**config.mk**
```make
export PLATFORM = ihp-sg13g2
export DESIGN_NAME = deparser
export DESIGN_NICKNAME = d
export VERILOG_FILES = /design/src/rtl/deparser_pkg.sv /design/src/rtl/deparser_skid.sv /design/src/rtl/deparser.sv
export SDC_FILE = /design/constraint.sdc
export NUM_CORES = 1
export LEC_CHECK = 0
export ABC_AREA = 1
export BUFFER_PORTS_ARGS = -buffer_cell sg13g2_buf_2
export CORE_MARGIN = 20
export CORE_UTILIZATION = 32
export DETAILED_ROUTE_END_ITERATION = 7
export MAX_ROUTING_LAYER = Metal4
export PLACE_DENSITY = 0.55
export SETUP_SLACK_MARGIN = 0.02
export SKIP_LAST_GASP = 1
export SLEW_MARGIN = 20
export SYNTH_ARGS = -nofsm -noshare
export SYNTH_HDL_FRONTEND = slang
export SYNTH_SLANG_ARGS = --single-unit
```
**constraint.sdc**
```tcl
create_clock -name clk -period 2.51 [get_ports clk]
set_input_delay 0.502 -clock clk [delete_from_list [all_inputs] [get_ports clk]]
set_output_delay 0.502 -clock clk [all_outputs]
set_load 0.01 [all_outputs]
```
**src/rtl/deparser_pkg.sv**
```systemverilog
// Shared definitions for the egress deparser: stream tags, action bits and FSM states.
package deparser_pkg;

    localparam int WORD_W = 134;

    localparam logic [1:0] TAG_HEAD     = 2'b01;
    localparam logic [1:0] TAG_BODY     = 2'b11;
    localparam logic [1:0] TAG_PKT_END  = 2'b10;
    localparam logic [1:0] TAG_META_END = 2'b00;

    // Bit positions inside the action byte carried in meta word 0 [127:120].
    localparam int ACT_REWRITE = 0;
    localparam int ACT_DROP    = 1;

    typedef enum logic [2:0] {
        S_IDLE,
        S_READ_META,
        S_WAIT_HEAD,
        S_PASS,
        S_DISCARD,
        S_FLUSH
    } state_t;

    function automatic logic [1:0] tagOf(input logic [WORD_W-1:0] word);
        return word[WORD_W-1 -: 2];
    endfunction

endpackage

```
**src/rtl/deparser_skid.sv**
```systemverilog
// Two-entry valid/ready skid FIFO; the head register drives the output directly,
// so a stalled output holds its value and push+pop on a full buffer keeps order.
module deparser_skid
    import deparser_pkg::*;
(
    input  logic              clk,
    input  logic              reset,
    input  logic              i_valid,
    input  logic [WORD_W-1:0] i_data,
    output logic              o_ready,
    output logic              o_valid,
    output logic [WORD_W-1:0] o_data,
    input  logic              i_ready
);

    logic [WORD_W-1:0] r_head;
    logic [WORD_W-1:0] r_tail;
    logic [1:0]        r_count;
    logic              w_push;
    logic              w_pop;

    assign w_pop   = (r_count != 2'd0) && i_ready;
    assign w_push  = i_valid && ((r_count != 2'd2) || w_pop);
    assign o_ready = (r_count != 2'd2);
    assign o_valid = (r_count != 2'd0);
    assign o_data  = r_head;

    always_ff @(posedge clk) begin
        if (reset) begin
            r_head  <= '0;
            r_tail  <= '0;
            r_count <= 2'd0;
        end else begin
            case ({w_push, w_pop})
                2'b10: begin
                    if (r_count == 2'd0) r_head <= i_data;
                    else                 r_tail <= i_data;
                    r_count <= r_count + 2'd1;
                end
                2'b01: begin
                    r_head  <= r_tail;
                    r_count <= r_count - 2'd1;
                end
                2'b11: begin
                    if (r_count == 2'd1) begin
                        r_head <= i_data;
                    end else begin
                        r_head <= r_tail;
                        r_tail <= i_data;
                    end
                end
                default: ;
            endcase
        end
    end

endmodule

```
**src/rtl/deparser.sv**
```systemverilog
// Egress deparser: strips the metadata words that precede each packet and applies
// the action byte (drop or header-field rewrite) before handing words to the skid.
module deparser
    import deparser_pkg::*;
#(
    parameter int NUM_OF_META = 3,
    parameter int RW_HI       = 127,
    parameter int RW_LO       = 32
) (
    input  logic              clk,
    input  logic              reset,
    input  logic              metadata_in_valid,
    input  logic [WORD_W-1:0] metadata_in,
    output logic              ready_out,
    output logic              metadata_out_valid,
    output logic [WORD_W-1:0] metadata_out,
    input  logic              ready_in,
    output logic [31:0]       pkt_cnt,
    output logic [31:0]       drop_cnt,
    output logic [31:0]       err_cnt
);

    // Index of the last meta word; the 00 tag is legal only there.
    localparam logic [3:0] META_LAST = 4'(NUM_OF_META - 1);

    state_t             r_state;
    logic [3:0]         r_metaIdx;
    logic [1:0]         r_action;
    logic [RW_HI:RW_LO] r_rwField;

    logic              w_skidReady;
    logic              w_accept;
    logic [1:0]        w_tag;
    logic              w_push;
    logic [WORD_W-1:0] w_pushData;
    logic [WORD_W-1:0] w_headWord;

    assign w_accept  = metadata_in_valid && w_skidReady;
    assign ready_out = w_skidReady;
    assign w_tag     = tagOf(metadata_in);

    always_comb begin
        w_headWord = metadata_in;
        if (r_action[ACT_REWRITE]) w_headWord[RW_HI:RW_LO] = r_rwField;
    end

    // Words are pushed in the same cycle they are accepted, giving one cycle of latency.
    always_comb begin
        w_push     = 1'b0;
        w_pushData = metadata_in;
        if (w_accept) begin
            case (r_state)
                S_WAIT_HEAD: begin
                    if ((w_tag == TAG_HEAD || w_tag == TAG_PKT_END) && !r_action[ACT_DROP]) begin
                        w_push     = 1'b1;
                        w_pushData = w_headWord;
                    end
                end
                S_PASS:  w_push = (w_tag != TAG_HEAD);
                default: w_push = 1'b0;
            endcase
        end
    end

    always_ff @(posedge clk) begin
        if (reset) begin
            r_state   <= S_IDLE;
            r_metaIdx <= 4'd0;
            r_action  <= 2'b00;
            r_rwField <= '0;
            pkt_cnt   <= 32'd0;
            drop_cnt  <= 32'd0;
            err_cnt   <= 32'd0;
        end else if (w_accept) begin
            case (r_state)
                S_IDLE: begin
                    if (w_tag == TAG_HEAD) begin
                        r_action  <= metadata_in[121:120];
                        r_metaIdx <= 4'd1;
                        r_state   <= S_READ_META;
                    end else begin
                        err_cnt <= err_cnt + 32'd1;
                    end
                end
                S_READ_META: begin
                    if (r_metaIdx == 4'd1) r_rwField <= metadata_in[RW_HI:RW_LO];
                    if (w_tag == TAG_META_END) begin
                        r_state <= S_WAIT_HEAD;
                        if (r_metaIdx != META_LAST) err_cnt <= err_cnt + 32'd1;
                    end else if (r_metaIdx == META_LAST) begin
                        err_cnt <= err_cnt + 32'd1;
                        r_state <= S_FLUSH;
                    end else begin
                        r_metaIdx <= r_metaIdx + 4'd1;
                    end
                end
                S_WAIT_HEAD: begin
                    if (w_tag == TAG_HEAD) begin
                        r_state <= r_action[ACT_DROP] ? S_DISCARD : S_PASS;
                    end else if (w_tag == TAG_PKT_END) begin
                        if (r_action[ACT_DROP]) drop_cnt <= drop_cnt + 32'd1;
                        else                    pkt_cnt  <= pkt_cnt + 32'd1;
                        r_state <= S_IDLE;
                    end else begin
                        err_cnt <= err_cnt + 32'd1;
                        r_state <= S_FLUSH;
                    end
                end
                S_PASS: begin
                    if (w_tag == TAG_PKT_END) begin
                        pkt_cnt <= pkt_cnt + 32'd1;
                        r_state <= S_IDLE;
                    end else if (w_tag == TAG_HEAD) begin
                        err_cnt <= err_cnt + 32'd1;
                        r_state <= S_FLUSH;
                    end
                end
                S_DISCARD: begin
                    if (w_tag == TAG_PKT_END) begin
                        drop_cnt <= drop_cnt + 32'd1;
                        r_state  <= S_IDLE;
                    end
                end
                S_FLUSH: begin
                    if (w_tag == TAG_PKT_END) r_state <= S_IDLE;
                end
                default: r_state <= S_IDLE;
            endcase
        end
    end

    deparser_skid u_skid (
        .clk     (clk),
        .reset   (reset),
        .i_valid (w_push),
        .i_data  (w_pushData),
        .o_ready (w_skidReady),
        .o_valid (metadata_out_valid),
        .o_data  (metadata_out),
        .i_ready (ready_in)
    );

endmodule

```
==> results by group, run 1 <==
Yosys
  – Cells after Synth: 2532
  – Syn_area_per_cell: 15.9 um2
  – Seq cells post-synth: 471
  – Synth top area share: 0.574
  – Yosys top cell by area: dfrbpq_1
  – Seq/Total Area, Yosys: 0.574
  – Post-Syn Area: 40200 um2
  – Largest cells by area after synthesis: dfrbpq_1 (57%), o21ai_1 (12%), a21oi_1 (11%), nor2_1 (4.0%), nand2_1 (3.7%)
  – Most frequent cell after synthesis: o21ai_1
  – Prevailing post-synth register cell: dfrbpq_1
  – Synth warn: 1
  – Ranking of synthesized cells by instance count: o21ai_1 (515), a21oi_1 (484), dfrbpq_1 (471), inv_1 (223), nor2_1 (219)
  – Distinct cell type count after synthesis: 32

Clock network
  – CTS buffer count: 76
  – H-tree depth: 4
  – TritonCTS clock tree: built
  – Clock root cell: buf_16
  – CTS max path bufs: 3
  – Worst-Skew Late Latency: 0.35 ns
  – Clock net sink count: 471
  – Cts hold-fix bufs: 0
  – Worst-path clk slew: 0.02 ns

Finish
  – Final nets: 3767
  – Layout cell share with drive strength beyond 1: 0.156
  – Final instance area: 52400 um2
  – Multi-input logic area: 14300 um2
  – Ant diodes: 0
  – Fillcell total: 7801
  – Register area: 23100 um2
  – Area grow syn2layout: 30.2%

Worst setup path
  – Worst EP required: 2.72 ns
  – FF-to-FF path depth: 17
  – Reg2Reg Capture Point: err_cnt[31]
  – CP startpoint kind: input port
  – Reg-to-reg slack, setup: 0.22 ns
  – Reg2reg start: r_state[0]
  – WP data arrival: 2.53 ns
  – Kind of critical path: in -> reg
  – CP endpoint kind: flip-flop
  – CP startpoint: metadata_in[133]
  – Critical Path Fanout Max: 4
  – Setup crit end: err_cnt[31]

Route
  – Vias per inst: 5.26
  – Vias: 19.1k
  – WL final: 88700 um
  – Routed len/inst: 24.4 um
  – Drt first pass iters: 5
  – Drt drc: 0
  – Number of routed nets with antenna violations: 0
  – Wl on Metal2: 45300 um
  – DR WL Metal4: 754 um
  – Wire length on Metal3: 42600 um
  – Starting DRT DRC Count: 682

Power
  – VDD IR-drop max: 9.23 mV
  – P_leak: 4760 nW
  – Pwr Density: 365 nW/um2

Run status
  – Status: finished with violations
  – Failing checks: max-fanout violations

STA
  – Max-fanout violation count: 1
  – Fin crit share: 0.921
  – Skew final: 0.0318 ns
  – Final setup viols: 0
  – Final setup TNS: 0 ns
  – Hold Vio Cnt, Final: 0
  – Rel. slew slack: 0.811
  – Fmax achieved: 0.433 GHz
  – Worst Tran Pin Value: 0.473 ns
  – Slew Viols, Final: 0
  – Crit path time final: 2.31 ns

Floorplanning
  – Core Region: 125000 um2
  – IO Count: 370
  – Die Wd: 394 um
  – DIE AREA: 156000 um2
  – Initial Util: 0.323
  – Num rows: 93
  – Die height: 394 um
  – Well-Tap Cells: 0

GRT
  – Largest net degree at the start of global routing: 17
  – Vias in the first global route: 19.9k
  – Congestion Overflow GR: 0
  – Global-route wire length before repair: 134000 um
  – GRT Util Overall: 0.101
  – Antenna violations before repair: 0

Run
  – Max Cap Viol: 0

Place
  – IO buf count: 369
  – Routability cong.: 0.656
  – DP Area: 48600 um2
  – DP HPWL: 70500 um

Hold path
  – Hold Crit Class: reg -> reg
[registers in the layout, indices dropped and copies added, names as in the netlist]
signal          cells
u_skid.r_tail     134
r_state             3
drop_cnt           32
pkt_cnt            32
err_cnt            32
r_metaIdx           4
r_rwField          96
r_action            2
u_skid.o_data     134
u_skid.r_count      2
[cells in the final DEF (no fill, tap or decap), types with 6 or more instances in the layout]
cell	synthesis	final
o21ai_1	515	515
nor3_2	7	7
buf_4	3	9
buf_16	0	82
nand4_1	13	13
and3_1	7	7
nand3_1	21	21
nor2b_2	6	6
nand2_1	204	201
inv_1	223	224
dfrbpq_1	471	469
nand2_2	10	13
nor2_2	7	7
tiehi	1	471
nor2_1	219	219
a21oi_1	484	484
nor2b_1	13	13
buf_2	2	411
buf_8	6	21
nor3_1	96	96
buf_1	190	308
[critical path, cell delays in order]
cell,delay [ns]
buf_2,0.09
inv_2,0.03
nor2_1,0.06
nand2_2,0.06
nand2_2,0.05
nor3_2,0.12
nand3_1,0.12
buf_4,0.10
nor3_2,0.12
nand4_1,0.20
nor3_2,0.14
nand4_1,0.17
nor3_2,0.13
nand4_1,0.16
nor3_2,0.16
nand2_2,0.08
nor2b_2,0.07
nand3_1,0.08
nor2b_2,0.09
[worst min path at each step]
stage	cells past startpoint	slack, ns	from	to
final	2	0.29	u_skid.r_tail[11]	u_skid.r_tail[11]
after global placement	2	0.28	u_skid.r_tail[10]	u_skid.r_tail[10]
after detailed placement	2	0.28	u_skid.r_tail[11]	u_skid.r_tail[11]
after floorplan	2	0.27	u_skid.r_tail[0]	u_skid.r_tail[0]
after CTS	3	0.26	metadata_in[81]	r_rwField[81]
after global routing	3	0.18	metadata_in[69]	r_rwField[69]
[power breakdown]
part	internal (mW)	switching [mW]	total (mW)
combinational	0.521	0.884	1.41
clock	4.69	2.34	7.03
sequential	10.6	0.111	10.7
[layer usage]
layer	global-route usage	part of all wire
Metal2	0.166	0.51
Metal3	0.130	0.48
Metal4	0	0.0085
Metal5	-	0
[cell type report]
cell class | count | area share
sequential | 471 | 0.441
multi-input combinational | 1631 | 0.273
timing repair buffer | 750 | 0.127
clock buffer | 81 | 0.0702
tie | 471 | 0.0653
inverter | 228 | 0.0241
clock inverter | 1 | 0.000104
[kinds of logic after synthesis]
logic type      synth area share
simple gates               0.126
other cells             0.000181
flops                      0.574
compound gates             0.226
buf+inv                   0.0707
xor+xnor                 0.00325
[metrics by stage]
step           cells   util  setup slack [ns]  hold WS, ns  total power [mW]
2_1_floorplan   3002      -           -0.0241        0.270              11.5
3_3_place_gp    3544  0.390           0.00947        0.282              12.2
3_5_place_dp    3546  0.391           -0.0350        0.283              12.2
4_1_cts         3628  0.420             0.289        0.264              19.3
5_1_grt         3633  0.421           -0.0162        0.184              19.8
6_report        3633  0.421             0.199        0.287              19.1
[what timing repair did]
| item | CTS | global route |
|---|---|---|
| resized for setup | 0 | 4 |
| endpoints found under the setup margin | 0 | 5 |
| setup buffers | 0 | 5 |
Note: power is estimated with default switching activity, not from simulation.
==> run 2: changes to the inputs <==
--- a/config.mk
+++ b/config.mk
@@ -7,7 +7,7 @@
 export LEC_CHECK = 0
 export ABC_AREA = 1
 export BUFFER_PORTS_ARGS = -buffer_cell sg13g2_buf_2
-export CORE_MARGIN = 20
+export CORE_MARGIN = 24
 export CORE_UTILIZATION = 32
 export DETAILED_ROUTE_END_ITERATION = 7
 export MAX_ROUTING_LAYER = Metal4
==> run 2 against run 1 <==
The flow still finishes with violations (max-fanout violations). Critical path depth rose by 4. Die area up 4.1%. Core utilization fell by 0.21 points. Sequential cell count unchanged. Critical endpoint is now drop_cnt[25]. Largest cell class unchanged. Highest routed layer unchanged.
==> results by group, run 2 (synthesis gave the netlist of run 1 again) <==
Power
  – Sequential Power Share: 0.559 (was 0.558)
  – Clk pwr share: 0.370 (was 0.368)
  – Net Switching: 3.36 mW (was 3.34 mW)
  – P_leak: 4770 nW (was 4760 nW)
  – Pwr Density: 367 nW/um2 (was 365 nW/um2)
  – VDD IR-drop max: 6.31 mV (was 9.23 mV)
  – Sw frac: 0.176 (was 0.175)
  – Combinational share of power: 0.071 (was 0.074)
  – P_int: 15.7 mW (was 15.8 mW)

Clock network
  – Worst-path clk slew: 0.02 ns (about the same)
  – Clock root cell: buf_16 (unchanged)
  – CTS max path bufs: 3 (unchanged)
  – Clock net sink count: 471 (unchanged)
  – Worst-Skew Late Latency: 0.34 ns (was 0.35 ns)
  – Post-CTS Setup Bufs: 0 (unchanged)
  – TritonCTS clock tree: built (unchanged)
  – CTS buffer count: 76 (unchanged)
  – H-tree depth: 4 (unchanged)

Place
  – Routability cong.: 0.663 (was 0.656)
  – Placed instance count: 3533 (was 3546)
  – IO buf count: 369 (unchanged)
  – DP Area: 48400 um2 (was 48600 um2)
  – DP HPWL: 71600 um (was 70500 um)
  – Pre-CTS WS: -0.102 ns (was -0.0350 ns)

Route
  – Drt first pass iters: 4 (was 5)
  – Starting DRT DRC Count: 685 (was 682)
  – Drt drc: 0 (unchanged)
  – Routed len/inst: 24.8 um (was 24.4 um)
  – Number of routed nets with antenna violations: 0 (unchanged)
  – WL final: 89500 um (was 88700 um)
  – Vias: 19.0k (was 19.1k)
  – Vias per inst: 5.25 (was 5.26)

GRT
  – Global-route wire length before repair: 135000 um (was 134000 um)
  – Vias in the first global route: 19.9k (about the same)
  – Antenna violations before repair: 0 (unchanged)
  – Metal3 global-route usage: 0.125 (was 0.130)
  – GRT Util Overall: 0.0985 (was 0.101)
  – Largest net degree at the start of global routing: 17 (unchanged)
  – Metal4 Usage GRT: 0 (unchanged)
  – Grt peak-use layer: Metal2 (unchanged)
  – Congestion Overflow GR: 0 (unchanged)
  – Metal2 Track Usage GR: 0.164 (was 0.166)

Worst setup path
  – Critical Path Fanout Max: 4 (unchanged)
  – Kind of critical path: in -> reg (unchanged)
  – WP data arrival: 2.41 ns (was 2.53 ns)
  – CP startpoint kind: input port (unchanged)
  – CP endpoint kind: flip-flop (unchanged)
  – Reg2reg start: r_state[0] (unchanged)
  – CP startpoint: metadata_in[133] (unchanged)
  – Worst EP required: 2.72 ns (about the same)

Floorplanning
  – Well-Tap Cells: 0 (unchanged)
  – Core Region: 125000 um2 (unchanged)
  – Num rows: 93 (unchanged)
  – Initial Util: 0.323 (unchanged)
  – Die height: 402 um (was 394 um)
  – DIE AREA: 162000 um2 (was 156000 um2)
  – IO Count: 370 (unchanged)
  – Die Wd: 402 um (was 394 um)

Finish
  – Multi-input logic area: 14300 um2 (about the same)
  – Area grow syn2layout: 29.6% (was 30.2%)
  – Final nets: 3749 (was 3767)
  – Non-filler cells, final: 3615 (was 3633)
  – Final instance area: 52100 um2 (was 52400 um2)
  – Register area: 23100 um2 (about the same)
  – Leading cell types in the layout, fill and taps excluded: o21ai_1 (515), a21oi_1 (484), tiehi (471), dfrbpq_1 (470), buf_2 (409) (was o21ai_1 (515), a21oi_1 (484), tiehi (471), dfrbpq_1 (469), buf_2 (411))
  – Layout cell share with drive strength beyond 1: 0.154 (was 0.156)
  – Final core occ: 0.418 (was 0.421)
  – Fillcell total: 7781 (was 7801)
  – Commonest non-fill, non-tap cell in the layout: o21ai_1 (unchanged)
  – Ant diodes: 0 (unchanged)

STA
  – Fmax achieved: 0.454 GHz (was 0.433 GHz)
  – Final setup viols: 0 (unchanged)
  – RSZ-0062 raised after global routing: no
  – Fin crit share: 0.878 (was 0.921)
  – Rel. slew slack: 0.852 (was 0.811)
  – Worst Tran Pin Value: 0.370 ns (was 0.473 ns)
  – Crit path time final: 2.20 ns (was 2.31 ns)
  – Min Hold Slack: 0.289 ns (was 0.287 ns)
  – Hold Vio Cnt, Final: 0 (unchanged)
  – Setup WS post-layout: 0.307 ns (was 0.199 ns)
  – Skew final: 0.0143 ns (was 0.0318 ns)
  – Max-fanout violation count: 1 (unchanged)
  – Slew Viols, Final: 0 (unchanged)

Hold path
  – Hold Crit Class: reg -> reg (unchanged)
  – Hold path startpoint: u_skid.r_tail[13] (was u_skid.r_tail[11])

Run status
  – Failing checks: max-fanout violations (unchanged)
  – Status: finished with violations (unchanged)

Run
  – Max Cap Viol: 0 (unchanged)
## run 2: cell count changes in the layout (fill, tap and decap cells not counted), sizes merged
cell  previous run  this run
buf            831       813
## run 2: worst max-delay path, stage by stage
cell and delay, ns:
buf_2 0.08, inv_2 0.03, nor2_1 0.13, nor2_1 0.09, nor2_1 0.08, nand4_1 0.12
nor2_2 0.13, nand3_1 0.13, nor2b_2 0.07, nand2_1 0.07, nor2_1 0.08, nand2_1 0.08
nor2_2 0.07, nand2_1 0.06, nor2b_1 0.10, nand2_2 0.08, nor2b_2 0.06, nand2_1 0.07
nor2b_1 0.08, nand2_1 0.09, nor2b_2 0.07, xnor2_1 0.10, nor2_1 0.04
## run 2: path summary, 6_finish.rpt
path	to	slack (ns)	depth (start not counted)
setup / recovery	drop_cnt[25]	0.31	23
hold / removal	u_skid.r_tail[13]	0.29	2
setup reg to reg	drop_cnt[25]	0.33	22
hold reg to reg	u_skid.r_tail[13]	0.29	2
## run 2: stage by stage
| step | setup TNS [ns] | power (mW) |
|---|---|---|
| finish | 0 | 19.1 |
| detailed placement | -0.323 | 12.1 |
| CTS | 0 | 19.2 |
| global route | 0 | 19.8 |
| floorplan | -0.0241 | 11.5 |
| global placement | -0.0659 | 12.1 |
## run 2: power groups by stage
stage	clock network [mW]	logic [mW]	registers (mW)
finish	7.07	1.36	10.7
global route	7.50	1.56	10.7
CTS	7.19	1.38	10.7
detailed placement	0	1.38	10.8
global placement	0	1.37	10.8
floorplan	0	0.733	10.8
## run 2: routing by layer
layer	wire (um)	vias up
Metal1	-	10600
Metal2	46100	8275
Metal3	42800	111
Metal4	570	0
Metal5	0	-
## run 2: what timing repair did
action / CTS / global route
resized for setup: 0 / 4
endpoints found under the hold margin: 0 / 0
hold buffers: 0 / 0
setup endpoints to repair: 0 / 8
## run 2: final cells by class
| type | count | share of cell area |
|---|---|---|
| clock inverters | 1 | 0.000104 |
| repair buffers | 732 | 0.122 |
| flip-flops and latches | 471 | 0.443 |
| inverters | 228 | 0.0242 |
| tie cells | 471 | 0.0656 |
| multi-input cells | 1631 | 0.275 |
| clock buffers | 81 | 0.0705 |
==> run 3: changes to the inputs <==
--- a/config.mk
+++ b/config.mk
@@ -7,11 +7,14 @@
 export LEC_CHECK = 0
 export ABC_AREA = 1
 export BUFFER_PORTS_ARGS = -buffer_cell sg13g2_buf_2
+export CELL_PAD_IN_SITES_DETAIL_PLACEMENT = 1
+export CELL_PAD_IN_SITES_GLOBAL_PLACEMENT = 1
 export CORE_MARGIN = 24
 export CORE_UTILIZATION = 32
+export CTS_BUF_LIST = sg13g2_buf_4 sg13g2_buf_8 sg13g2_buf_16
 export DETAILED_ROUTE_END_ITERATION = 7
 export MAX_ROUTING_LAYER = Metal4
-export PLACE_DENSITY = 0.55
+export PLACE_DENSITY = 0.66
 export SETUP_SLACK_MARGIN = 0.02
 export SKIP_LAST_GASP = 1
 export SLEW_MARGIN = 20
==> constraint.sdc (replaced) <==
create_clock -name clk -period 2 [get_ports clk]
set_input_delay 0.4 -clock clk [delete_from_list [all_inputs] [get_ports clk]]
set_output_delay 0.4 -clock clk [all_outputs]
set_load 0.01 [all_outputs]
==> run 3 against run 2 <==
The flow finishes with violations (max-fanout violations, negative setup slack). Global-route usage increased by 1.4 points. Die area unchanged. Sequential cell count is the same. Clock skew down 0.0046 ns. Sequential share of layout area is 2.8 points lower. Via count rose by 7.0%. Register-to-register slack got worse by 0.50 ns. Design area grew 6.7%. Critical endpoint is now pkt_cnt[29]. Highest routed layer unchanged.
==> results by group, run 3 (synthesis gave the netlist of run 1 again) <==
Power
  – P_leak: 4260 nW (was 4770 nW)
  – Clk pwr share: 0.367 (was 0.370)
  – Combinational share of power: 0.083 (was 0.071)
  – VDD IR-drop max: 14.2 mV (was 6.31 mV)
  – P_int: 19.9 mW (was 15.7 mW)
  – Power consumption: 24.3 mW (was 19.1 mW)
  – Sequential Power Share: 0.550 (was 0.559)
  – Pwr Density: 437 nW/um2 (was 367 nW/um2)
  – Sw frac: 0.180 (was 0.176)
  – Net Switching: 4.38 mW (was 3.36 mW)

Worst setup path
  – Worst EP required: 2.20 ns (was 2.72 ns)
  – Slowest cell on the critical path: dfrbpq_2 (was nor2_1)
  – Critical Path Fanout Max: 4 (unchanged)
  – Delay-heaviest family, CP: buffers and inverters (was simple AND/OR/NAND/NOR gates)
  – Crit path buf inv count: 14 (was 2)
  – CP startpoint kind: flip-flop (was input port)
  – FF-to-FF path depth: 22 (unchanged)
  – CP endpoint kind: flip-flop (unchanged)
  – Crit. path cell count: 22 (was 23)
  – WP data arrival: 2.37 ns (was 2.41 ns)
  – Crit-path cells: inv_2, nor2_2, nand2_2, buf_2, nor2_2, buf_1, buf_1, buf_1, buf_1, buf_1, buf_1, buf_1, inv_1, nor2_1, nand4_1, buf_2, nor3_2, buf_2, buf_8, buf_8, a21oi_1, nor3_1 (was buf_2, inv_2, nor2_1, nor2_1, nor2_1, nand4_1, nor2_2, nand3_1, nor2b_2, nand2_1, nor2_1, nand2_1, nor2_2, nand2_1, nor2b_1, nand2_2, nor2b_2, nand2_1, nor2b_1, nand2_1, nor2b_2, xnor2_1, nor2_1)
  – Crit path largest cell delay: 0.20 ns (was 0.13 ns)
  – Kind of critical path: reg -> reg (was in -> reg)
  – Critical Path Most Common Cell: buf_1

STA
  – Fin crit share: 1.08
  – Hold Vio Cnt, Final: 0 (unchanged)
  – Final setup viols: 23 (was 0)
  – Max-fanout violation count: 1 (unchanged)
  – Crit path time final: 2.17 ns
  – RSZ-0062 raised after global routing: yes (was no)
  – Rel. slew slack: 0.867 (was 0.852)
  – Worst Tran Pin Value: 0.333 ns (was 0.370 ns)
  – Slew Viols, Final: 0 (unchanged)
  – Skew final: 0.00971 ns (was 0.0143 ns)
  – Setup WS post-layout: -0.168 ns (was 0.307 ns)
  – Fmax achieved: 0.461 GHz
  – Final setup TNS: -1.91 ns (was 0 ns)

Run status
  – Failing checks: max-fanout violations, negative setup slack (was max-fanout violations)
  – Status: finished with violations (unchanged)

GRT
  – Antenna violations before repair: 1 (was 0)
  – Congestion Overflow GR: 0 (unchanged)
  – Vias in the first global route: 22.3k (was 19.9k)
  – Global-route wire length before repair: 155000 um (was 135000 um)
  – GRT Util Overall: 0.112 (was 0.0985)
  – Largest net degree at the start of global routing: 17 (unchanged)

Route
  – Drt drc: 0 (unchanged)
  – WL final: 102000 um (was 89500 um)
  – Number of routed nets with antenna violations: 0 (unchanged)
  – Vias per inst: 5.23 (was 5.25)
  – Drt first pass iters: 4 (unchanged)
  – Starting DRT DRC Count: 786 (was 685)
  – Vias: 20.3k (was 19.0k)
  – Routed len/inst: 26.4 um (was 24.8 um)

Clock network
  – CTS buffer count: 76 (unchanged)
  – Worst-path clk slew: 0.03 ns (was 0.02 ns)
  – CTS max path bufs: 3 (unchanged)
  – Clock net sink count: 471 (unchanged)
  – Worst-Skew Late Latency: 0.33 ns (was 0.34 ns)
  – TritonCTS clock tree: built (unchanged)
  – Clock root cell: buf_16 (unchanged)
  – H-tree depth: 4 (unchanged)

Finish
  – Leading cell types in the layout, fill and taps excluded: o21ai_1 (515), a21oi_1 (481), tiehi (471), dfrbpq_1 (463), buf_2 (450) (was o21ai_1 (515), a21oi_1 (484), tiehi (471), dfrbpq_1 (470), buf_2 (409))
  – Final nets: 4015 (was 3749)
  – Layout cell share with drive strength beyond 1: 0.196 (was 0.154)
  – Final core occ: 0.447 (was 0.418)
  – Area grow syn2layout: 38.3% (was 29.6%)
  – Commonest non-fill, non-tap cell in the layout: o21ai_1 (unchanged)

Floorplanning
  – DIE AREA: 162000 um2 (unchanged)
  – Initial Util: 0.323 (unchanged)
  – Well-Tap Cells: 0 (unchanged)
  – Die Wd: 402 um (unchanged)
  – Die height: 402 um (unchanged)
  – IO Count: 370 (unchanged)
  – Core Region: 125000 um2 (unchanged)
  – Num rows: 93 (unchanged)

Place
  – Routability cong.: 0.672 (was 0.663)
  – IO buf count: 369 (unchanged)
  – DP HPWL: 80200 um (was 71600 um)

Run
  – Max Cap Viol: 0 (unchanged)

Hold path
  – Hold path cells: 3 (was 2)
  – Hold Crit Class: in -> reg (was reg -> reg)
## run 3: cell count changes in the layout (fill, tap and decap cells not counted), moves of 13 or more
cell,delta
buf_1,+149
buf_8,+58
buf_2,+41
nand2_1,-20
nand2_2,+20
nor2_1,-17
nor2_2,+17
nor3_1,-17
nor3_2,+17
buf_4,+16
inv_1,-16
inv_2,+13
## run 3: what timing repair did
item / in CTS / in global routing
setup buffers: 73 / 58
hold buffers: 0 / 0
pin swaps: 12 / 37
gates resized for setup: 28 / 84
setup endpoints to repair: 29 / 104
## run 3: tightest hold or removal path, stage by stage
cell,delay (ns)
buf_2,0.06
inv_1,0.04
a21oi_1,0.05
## run 3: cell type report
type | count | area (um2)
diodes | 1 | 5.44
clock buffers | 81 | 3670
clock inverters | 1 | 5.44
fillers | 8844 | 68900
inverters | 228 | 1310
multi-input cells | 1631 | 14600
flip-flops and latches | 471 | 23100
tie cells | 471 | 3420
repair buffers | 998 | 9510
## run 3: final timing paths
kind | slack (ns) | startpoint | end
setup / recovery | -0.17 | r_state[1] | pkt_cnt[29]
hold / removal | 0.25 | metadata_in[99] | r_rwField[99]
setup reg to reg | -0.17 | r_state[1] | pkt_cnt[29]
hold reg to reg | 0.29 | u_skid.r_tail[29] | u_skid.r_tail[29]
## run 3: power groups by stage
stage	clock network, mW	logic [mW]	registers (mW)
floorplan	0	0.924	13.5
global placement	0	1.98	13.5
detailed placement	0	2.00	13.5
CTS	9.07	2.02	13.4
global route	9.44	2.28	13.4
finish	8.92	2.02	13.4
## run 3: per-layer routing
layer	vias to the layer above	part of all wire	GRT usage	wire (um)
Metal5	-	0	-	0
Metal4	0	0.0063	0.000208	648
Metal3	99	0.46	0.136	46600
Metal2	9063	0.54	0.194	55100
Metal1	11200	-	-	-
## run 3: metrics by stage
step | setup slack, ns | instance area [um2] | instances | hold WS [ns]
2_1_floorplan | -0.426 | 43700 | 3002 | 0.270
4_1_cts | -0.113 | 55200 | 3877 | 0.166
3_3_place_gp | -0.385 | 50900 | 3721 | 0.281
3_5_place_dp | -0.486 | 50900 | 3724 | 0.284
5_1_grt | -0.351 | 55600 | 3882 | 0.176
6_report | -0.168 | 55600 | 3882 | 0.253
